### src/rtl/multicycle_controller_if.sv
// Control/status bundle between the multicycle controller and the MIPS datapath.
// The controller side (master) drives the mux selects and write enables and
// reads the decoded instruction fields, the ALU zero flag and memory ready.
interface multicycle_controller_if;
  logic [5:0] op;
  logic [5:0] funct;
  logic       zero;
  logic       mem_ready;

  logic       IorD;
  logic       MemWrite;
  logic       IRWrite;
  logic       RegDst;
  logic       MemtoReg;
  logic       RegWrite;
  logic       ALUSrcA;
  logic [1:0] ALUSrcB;
  logic [2:0] aluControl;
  logic [1:0] PCSrc;
  logic       PCEn;

  modport master (
    input  op, funct, zero, mem_ready,
    output IorD, MemWrite, IRWrite, RegDst, MemtoReg, RegWrite,
           ALUSrcA, ALUSrcB, aluControl, PCSrc, PCEn
  );

  modport slave (
    output op, funct, zero, mem_ready,
    input  IorD, MemWrite, IRWrite, RegDst, MemtoReg, RegWrite,
           ALUSrcA, ALUSrcB, aluControl, PCSrc, PCEn
  );
endinterface

### src/rtl/multicycle_controller.sv
// Multicycle MIPS control FSM. Sequences fetch/decode/execute over one shared
// memory port and one ALU, waits on mem_ready for every memory access, flags
// undecodable instructions and counts retired instructions.
module multicycle_controller #(
  parameter int CNT_W = 16
) (
  input  logic                    clk,
  input  logic                    reset,
  multicycle_controller_if.master bus,
  output logic                    illegal_op,
  output logic                    retired,
  output logic [CNT_W-1:0]        instr_count,
  output logic [3:0]              state
);

  localparam logic [5:0] OP_RTYPE = 6'b000000;
  localparam logic [5:0] OP_LW    = 6'b100011;
  localparam logic [5:0] OP_SW    = 6'b101011;
  localparam logic [5:0] OP_BEQ   = 6'b000100;
  localparam logic [5:0] OP_ADDI  = 6'b001000;
  localparam logic [5:0] OP_J     = 6'b000010;

  localparam logic [2:0] ALU_ADD = 3'b010;
  localparam logic [2:0] ALU_SUB = 3'b110;
  localparam logic [2:0] ALU_AND = 3'b000;
  localparam logic [2:0] ALU_OR  = 3'b001;
  localparam logic [2:0] ALU_SLT = 3'b111;

  typedef enum logic [3:0] {
    S_FETCH    = 4'd0,
    S_DECODE   = 4'd1,
    S_MEMADR   = 4'd2,
    S_MEMREAD  = 4'd3,
    S_MEMWB    = 4'd4,
    S_MEMWRITE = 4'd5,
    S_EXECUTE  = 4'd6,
    S_ALUWB    = 4'd7,
    S_BRANCH   = 4'd8,
    S_ADDIEX   = 4'd9,
    S_ADDIWB   = 4'd10,
    S_JUMP     = 4'd11,
    S_ILLEGAL  = 4'd12
  } state_t;

  state_t           state_reg;
  state_t           state_next;
  logic [CNT_W-1:0] count_reg;
  // op/funct are only valid in DECODE, so what later states need is captured there
  logic             is_sw_reg;
  logic [2:0]       alu_ex_reg;

  logic             funct_legal;
  logic [2:0]       funct_alu;

  logic pc_en_raw;
  logic ir_write_raw;
  logic mem_write_raw;
  logic reg_write_raw;
  logic illegal_raw;
  logic retired_raw;

  // R-type funct decode: legality and the ALU operation it selects
  always_comb begin
    funct_legal = 1'b1;
    funct_alu   = ALU_ADD;
    case (bus.funct)
      6'b100000: funct_alu = ALU_ADD;
      6'b100010: funct_alu = ALU_SUB;
      6'b100100: funct_alu = ALU_AND;
      6'b100101: funct_alu = ALU_OR;
      6'b101010: funct_alu = ALU_SLT;
      default:   funct_legal = 1'b0;
    endcase
  end

  // Next-state logic and per-state datapath controls (enables are ungated here)
  always_comb begin
    state_next     = state_reg;
    bus.IorD       = 1'b0;
    bus.RegDst     = 1'b0;
    bus.MemtoReg   = 1'b0;
    bus.ALUSrcA    = 1'b0;
    bus.ALUSrcB    = 2'b00;
    bus.aluControl = ALU_ADD;
    bus.PCSrc      = 2'b00;
    pc_en_raw      = 1'b0;
    ir_write_raw   = 1'b0;
    mem_write_raw  = 1'b0;
    reg_write_raw  = 1'b0;
    illegal_raw    = 1'b0;
    retired_raw    = 1'b0;

    case (state_reg)
      S_FETCH: begin
        bus.ALUSrcB  = 2'b01;
        ir_write_raw = bus.mem_ready;
        pc_en_raw    = bus.mem_ready;
        if (bus.mem_ready) state_next = S_DECODE;
      end
      S_DECODE: begin
        bus.ALUSrcB = 2'b11;
        case (bus.op)
          OP_LW, OP_SW: state_next = S_MEMADR;
          OP_RTYPE:     state_next = funct_legal ? S_EXECUTE : S_ILLEGAL;
          OP_BEQ:       state_next = S_BRANCH;
          OP_ADDI:      state_next = S_ADDIEX;
          OP_J:         state_next = S_JUMP;
          default:      state_next = S_ILLEGAL;
        endcase
      end
      S_MEMADR: begin
        bus.ALUSrcA = 1'b1;
        bus.ALUSrcB = 2'b10;
        state_next  = is_sw_reg ? S_MEMWRITE : S_MEMREAD;
      end
      S_MEMREAD: begin
        bus.IorD = 1'b1;
        if (bus.mem_ready) state_next = S_MEMWB;
      end
      S_MEMWB: begin
        bus.MemtoReg  = 1'b1;
        reg_write_raw = 1'b1;
        retired_raw   = 1'b1;
        state_next    = S_FETCH;
      end
      S_MEMWRITE: begin
        bus.IorD      = 1'b1;
        mem_write_raw = 1'b1;
        retired_raw   = bus.mem_ready;
        if (bus.mem_ready) state_next = S_FETCH;
      end
      S_EXECUTE: begin
        bus.ALUSrcA    = 1'b1;
        bus.aluControl = alu_ex_reg;
        state_next     = S_ALUWB;
      end
      S_ALUWB: begin
        bus.RegDst    = 1'b1;
        reg_write_raw = 1'b1;
        retired_raw   = 1'b1;
        state_next    = S_FETCH;
      end
      S_BRANCH: begin
        bus.ALUSrcA    = 1'b1;
        bus.aluControl = ALU_SUB;
        bus.PCSrc      = 2'b01;
        pc_en_raw      = bus.zero;
        retired_raw    = 1'b1;
        state_next     = S_FETCH;
      end
      S_ADDIEX: begin
        bus.ALUSrcA = 1'b1;
        bus.ALUSrcB = 2'b10;
        state_next  = S_ADDIWB;
      end
      S_ADDIWB: begin
        reg_write_raw = 1'b1;
        retired_raw   = 1'b1;
        state_next    = S_FETCH;
      end
      S_JUMP: begin
        bus.PCSrc   = 2'b10;
        pc_en_raw   = 1'b1;
        retired_raw = 1'b1;
        state_next  = S_FETCH;
      end
      S_ILLEGAL: begin
        illegal_raw = 1'b1;
        state_next  = S_FETCH;
      end
      default: begin
        // unused encodings: recover quietly with everything deasserted
        bus.aluControl = 3'b000;
        state_next     = S_FETCH;
      end
    endcase
  end

  // Reset suppresses every side-effecting enable immediately, not just at the edge
  always_comb begin
    bus.PCEn     = pc_en_raw & ~reset;
    bus.IRWrite  = ir_write_raw & ~reset;
    bus.MemWrite = mem_write_raw & ~reset;
    bus.RegWrite = reg_write_raw & ~reset;
    illegal_op   = illegal_raw & ~reset;
    retired      = retired_raw & ~reset;
  end

  // State register, retired counter and decode-time captures
  always_ff @(posedge clk) begin
    if (reset) begin
      state_reg  <= S_FETCH;
      count_reg  <= '0;
      is_sw_reg  <= 1'b0;
      alu_ex_reg <= ALU_ADD;
    end else begin
      state_reg <= state_next;
      if (retired_raw) count_reg <= count_reg + 1'b1;
      if (state_reg == S_DECODE) begin
        is_sw_reg  <= (bus.op == OP_SW);
        alu_ex_reg <= funct_alu;
      end
    end
  end

  assign instr_count = count_reg;
  assign state       = state_reg;

endmodule

### src/flat_wrapper.sv
// flat-port wrapper written by rule: the top's interface ports become plain ports
module multicycle_controller_flat 
#(
  parameter int CNT_W = 16
)
  (clk, reset, illegal_op, retired, instr_count, state, bus_op, bus_funct, bus_zero, bus_mem_ready, bus_IorD, bus_MemWrite, bus_IRWrite, bus_RegDst, bus_MemtoReg, bus_RegWrite, bus_ALUSrcA, bus_ALUSrcB, bus_aluControl, bus_PCSrc, bus_PCEn);
  multicycle_controller_if bus_i ();
  input  logic clk;
  input  logic reset;
  output logic illegal_op;
  output logic retired;
  output logic [CNT_W-1:0] instr_count;
  output logic [3:0] state;
  input wire logic [$bits(bus_i.op)-1:0] bus_op;
  input wire logic [$bits(bus_i.funct)-1:0] bus_funct;
  input wire logic [$bits(bus_i.zero)-1:0] bus_zero;
  input wire logic [$bits(bus_i.mem_ready)-1:0] bus_mem_ready;
  output wire logic [$bits(bus_i.IorD)-1:0] bus_IorD;
  output wire logic [$bits(bus_i.MemWrite)-1:0] bus_MemWrite;
  output wire logic [$bits(bus_i.IRWrite)-1:0] bus_IRWrite;
  output wire logic [$bits(bus_i.RegDst)-1:0] bus_RegDst;
  output wire logic [$bits(bus_i.MemtoReg)-1:0] bus_MemtoReg;
  output wire logic [$bits(bus_i.RegWrite)-1:0] bus_RegWrite;
  output wire logic [$bits(bus_i.ALUSrcA)-1:0] bus_ALUSrcA;
  output wire logic [$bits(bus_i.ALUSrcB)-1:0] bus_ALUSrcB;
  output wire logic [$bits(bus_i.aluControl)-1:0] bus_aluControl;
  output wire logic [$bits(bus_i.PCSrc)-1:0] bus_PCSrc;
  output wire logic [$bits(bus_i.PCEn)-1:0] bus_PCEn;
  assign bus_i.op = bus_op;
  assign bus_i.funct = bus_funct;
  assign bus_i.zero = bus_zero;
  assign bus_i.mem_ready = bus_mem_ready;
  assign bus_IorD = bus_i.IorD;
  assign bus_MemWrite = bus_i.MemWrite;
  assign bus_IRWrite = bus_i.IRWrite;
  assign bus_RegDst = bus_i.RegDst;
  assign bus_MemtoReg = bus_i.MemtoReg;
  assign bus_RegWrite = bus_i.RegWrite;
  assign bus_ALUSrcA = bus_i.ALUSrcA;
  assign bus_ALUSrcB = bus_i.ALUSrcB;
  assign bus_aluControl = bus_i.aluControl;
  assign bus_PCSrc = bus_i.PCSrc;
  assign bus_PCEn = bus_i.PCEn;
  multicycle_controller #(.CNT_W(CNT_W)) u_core (.clk(clk), .reset(reset), .bus(bus_i), .illegal_op(illegal_op), .retired(retired), .instr_count(instr_count), .state(state));
endmodule
### config.mk
export PLATFORM = asap7
export DESIGN_NAME = multicycle_controller_flat
export DESIGN_NICKNAME = d
export VERILOG_FILES = /design/src/rtl/multicycle_controller_if.sv /design/src/rtl/multicycle_controller.sv /design/src/flat_wrapper.sv
export SDC_FILE = /design/constraint.sdc
export NUM_CORES = 1
export LEC_CHECK = 0
export ABC_AREA = 1
export CAP_MARGIN = 5
export CORE_ASPECT_RATIO = 1.2
export CORE_MARGIN = 1
export CORE_UTILIZATION = 49
export CORNER = WC
export DETAILED_ROUTE_END_ITERATION = 10
export DONT_BUFFER_PORTS = 1
export MAX_ROUTING_LAYER = M5
export PLACE_DENSITY_LB_ADDON = 0.05
export SLEW_MARGIN = 5
export SYNTH_ARGS = -nofsm -noshare
export SYNTH_HDL_FRONTEND = slang
export SYNTH_SLANG_ARGS = --single-unit
### constraint.sdc
# times in ps, capacitances in fF
create_clock -name clk -period 425 [get_ports clk]
set_input_delay 85 -clock clk [delete_from_list [all_inputs] [get_ports clk]]
set_output_delay 85 -clock clk [all_outputs]
set_load 10 [all_outputs]
Yosys cells after proc, flatten, opt, wreduce, memory -nomap -nowiden. Index checks and enable logic that the tools add are counted.

Register bits after elaboration: 24. Input bits: 16. Output and inout bits: 37. Word-level logic and storage cells: 70.

Add/sub/neg operators: 1. Equal/unequal tests: 25. Mux-type cells: 22. Bitwise gates (word level): 7. Reduce and logical (&&, ||, !) cells: 11.

Operator list (number): $eq A6 B6 Y1 const B (7); $pmux W4 S7 (1); $eq A4 B4 Y1 const B (5); $pmux W4 S5 (1); $add A16 B1 Y16 const B (1); $eq A4 B3 Y1 const B (4); $mux W4 (4); $pmux W3 S4 (1); $reduce_or A11 Y1 (1); $reduce_or A5 Y1 (2); $mux W1 (9); $pmux W3 S3 (1); $eq A4 B2 Y1 const B (2); $and A1 B1 Y1 (6); $eq A6 B2 Y1 const B (1); $eq A6 B3 Y1 const B (1); $eq A6 B4 Y1 const B (1); $logic_not A6 Y1 (1); $ne A2 B2 Y1 const B (3); $pmux W2 S3 (1); $reduce_or A2 Y1 (3); $eq A4 B1 Y1 const B (1); $logic_not A4 Y1 (1); $pmux W2 S2 (1); other kinds (7) (7).

Logic depth before layout (Yosys ltp).
Depth in word-level cells: 6. Mapped depth: 10. Mapped depth without buffers: 10.

Least setup slack after synthesis. OpenSTA, ideal clock, no wires.

Path kind: flip-flop to output port. Start: reg u_core.state_reg[2] (netlist: u_core.state[2]). End: out retired. Arrival: 406.9 ps. Data required time: 340.0 ps. Slack: -66.9 ps. Cell stages (with the launch flop): 8. Path buffers: 1. Cells stage by stage: DFFHQNx1 -> INVx5 -> NOR2x2 -> NAND2x1 -> NAND2x2 -> NOR2x2 -> BUFx4f -> NOR2x1.

Word-level cells in the longest chain between the ends: 4.

RTL lines: start, declared (RTL line multicycle_controller.sv:45) `state_t state_reg;`; start signal, assigned (RTL line multicycle_controller.sv:197) `state_reg <= state_next;`; $eq A4 B3 Y1 or $eq A4 B4 Y1 (tied branches) (RTL line multicycle_controller.sv:93) `case (state_reg)`; $reduce_or A5 Y1 (no source line); $pmux W1 S2 * (RTL line multicycle_controller.sv:93); $and A1 B1 Y1 * (RTL line multicycle_controller.sv:186) `retired = retired_raw & ~reset;`; end, declared (RTL line flat_wrapper.sv:11) `output logic retired;`.

Mark *: on every way between the ends. The rest lies on a longest branch, timed or not.

Final worst setup path. Ends and elaborated chain as after synthesis.

==> run summary <==
The flow ran to the end, but the final reports show violations. The final reports fail on negative setup slack. In this run the tool buffered the top-level ports with 0 buffer cells. Routability-driven placement finished with a final weighted congestion of 0.566. Number of hold-slack violations in the final timing report: 0.

After layout, the minimum clock period comes to 490 ps. The layer flagged by global routing as most heavily used is M3. The number of levels the H-tree was split into is 1, and the sum of M3 wire segment lengths after detailed routing is 301 µm. The logs give 18.0% for the M3 routing resource usage after global routing and 321 for the layout net count. Cell row count: 30. The maximum fanout along the worst path works out to 4. Summing every instance area after synthesis gives 27.6 µm². For the number of DRC violations after detailed-routing iteration 0, the log shows 42.

The area fraction in compound gates after synthesis was 23.5%; the static leakage was 533 nW. The flip-flop count of the largest register, all copies and words added came out at 16. Wire segments on M4 add up to 47 µm in the final route. The power per standard cell area is 10900 nW/µm².

The dominant combinational cell family by area after synthesis is simple AND/OR/NAND/NOR gates. The total nets after synthesis is 260, and the setup clock skew after layout is 6.07 ps. Entering global routing, the biggest net connects 16 pins.

For this block, the via count after detailed routing is 2131. The tools report the count of final max-slew check failures as 0. Leaving out fill and tap cells, the most frequent cells in the layout are BUFx2, INVx1, NOR2x1, NAND2x1, DFFHQNx1. The later pin in the worst-skew pair is clocked with a latency of 74 ps. Most common cell after layout, fill and taps aside: BUFx2.

The number of distinct library cells after synthesis is 29, and the average routed wire per standard cell is 1.61 µm. After detailed routing, the number of vias per cell comes to 5.85. The number of search-and-repair iterations in the first detailed-routing pass was 2. Derived from the worst setup path, the maximum achievable clock frequency is 2040 MHz. In this run the remaining antenna-violating nets after routing total 0. The worst setup path is captured at an output port.

The die covers 90.4 µm². In this run the standard cell core region covers 55.1 µm². The number of standard cells after synthesis is 244, and the boundary pin count is 53.

Dividing the synthesized area by the synthesized cell count gives 0.113 µm². At the placement stage, the worst setup path has a slack of 6.84 ps. Global routing consumed, over all layers together, 10.7% of the routing resources. The fraction of final layout cells with drive strength greater than 1 works out to 43.4%.

The run gives 31 as the number of setup violations in the final report. Counting stages on the worst path, the most repeated cell is NOR2x2. The number of buffers on the longest clock path is 2. The critical-path cell with the highest stage delay is DFFHQNx2. The combined buffer and inverter count along the critical path was 1; the sum of routed wire length over all layers was 586 µm. Xor/xnor share of the synthesized area: 3.49%. The register bit total from synthesis is 24, and the final hold slack is 8.93 ps.

The logs give 32.1 µm² for the total cell area at the placement stage and 24 for the clock sink total. The clock-pin slew on the worst setup and hold paths was 67 ps. The first global-routing pass estimated 941 µm of wire. The simple-gate area share of the yosys netlist was 37.8%; the M4 usage was 2.71%. The tools report the sequential fraction of the synthesis area as 25.4%. The number of clock buffers added by TritonCTS is 3. The final worst-path setup slack was -65.5 ps; the signal arrival time at the worst endpoint was 406 ps.

Once detailed placement completed, the half-perimeter wirelength came to 454 µm. The run gives 213 µm as the post-route M2 wirelength. The initial utilization of the core area, before any placement, comes to 50.0%. For the total instance count after detailed placement, the log shows 337. For the pin with the worst max-slew slack, the measured transition is 195 ps. Setup repair after global routing could not meet its margin everywhere.

The tools report the required time of the critical path as 340 ps. The worst stage delay on the critical path was 130 ps; the adder-cell area share of the yosys netlist was 0%. For this run, the share of the core covered by cells in the final layout is 64.7%. The tree is rooted in a BUFx2. The area growth from synthesis to layout is 29.2%. The number of remaining DRC errors is 0. Global routing used 16.1% of the available M2 tracks. The tools report the total of max-cap violations as 0. Grouping stages by cell kind, the critical path spends the most delay in flip-flops. The final critical-path share of the clock period is 115%, and the total power draw is 0.389 mW.

Maximum vdd drop: 3.06 mV. The die width works out to 8.85 µm. For this run the aggregate overflow at the end of global routing stands at 0. By startpoint and endpoint, the worst setup path is classified as flop to output port. The normalized max-slew margin was 38.9%. Walking the worst path, the cells encountered are BUFx6f > NOR2x2 > OAI21x1 > NAND2x2 > NOR2x2 > NOR2x2. The path class of the lowest-slack min-delay path was input pin to flop.

TritonCTS built the clock tree. The total number of yosys warnings is 1, and the vertical die dimension is 10.2 µm. The final non-filler cell total was 364. For the final routed database, the setup TNS stands at -1037 ps. The diode insertion count for antenna repair was 0; the via count of the first global-routing pass was 2175. Summing all non-filler instances in the final layout gives an area of 35.6 µm². The worst setup path is launched from a flop.
## layout make-up
class	instances	area, µm²
clock buffers	4	0.292
fillers	339	19.5
inverters	40	2.01
multi-input cells	174	18.6
flip-flops and latches	24	7.01
well taps	60	1.75
repair buffers	61	5.93
repair inverters	1	0.0583
## report_power, final
| part | internal [mW] | total [mW] | switching (mW) |
|---|---|---|---|
| clock network | 0.00750 | 0.0240 | 0.0165 |
| logic | 0.111 | 0.284 | 0.172 |
| registers | 0.0698 | 0.0815 | 0.0116 |
| total | 0.188 | 0.389 | 0.201 |
## worst paths after layout
check	from	endpoint	slack, ps	cells past startpoint
worst max register to register	u_core.state[1]	u_core.instr_count[8]	-39	9
worst min-delay path	reset	u_core.instr_count[7]	9	2
worst max-delay path	u_core.state[2]	retired	-65	6
worst min register to register	u_core.instr_count[13]	u_core.instr_count[13]	87	1
## cells by family after synthesis
group | Yosys count
buffers and inverters | 46
XOR/XNOR | 6
AO/OA/AOI/OAI | 58
AND/OR/NAND/NOR | 110
flip-flops | 24
## worst reg2reg max path: stages (launching register included)
cell      delay [ps]
DFFHQNx1         123
AND2x4            56
BUFx6f            30
OAI21x1           28
NAND2x2           26
NOR2x2            24
BUFx2             51
BUFx3             45
AND2x2            33
OA21x2            29
## per-layer routing
metal / up-vias / part of all wire [%]
M4: 24 / 8.0
M7: - / 0
M1: 890 / -
M5: 0 / 4.1
M2: 1125 / 36
M3: 92 / 51
M6: 0 / 0
## cells in the mapped netlist (all sizes together)
master	n	area (µm²)
XOR2	6	0.962
NAND2	35	3.24
OAI22	2	0.292
NAND3	4	0.642
AND4	2	0.204
DFFHQN	24	7.00
BUF	6	0.744
AO21	8	0.700
INV	40	1.95
AOI21	14	1.63
NOR3	1	0.160
OR3	1	0.0875
OA21	13	1.33
AND2	22	1.92
OA211	1	0.117
NOR2	36	3.38
AO32	2	0.233
AND3	8	0.700
OR2	1	0.0875
OAI21	17	1.98
AOI221	1	0.204
## repair_timing
item / 4_1_cts / 5_1_grt
endpoints found under the setup margin: 17 / 32
pin swaps: 12 / 8
hold buffers: 1 / 0
cloned: 0 / 1
gates resized for setup: 24 / 12
setup buffers: 13 / 8
hold endpoints to repair: 6 / 0
No activity file was read; power rests on OpenSTA's default activity.
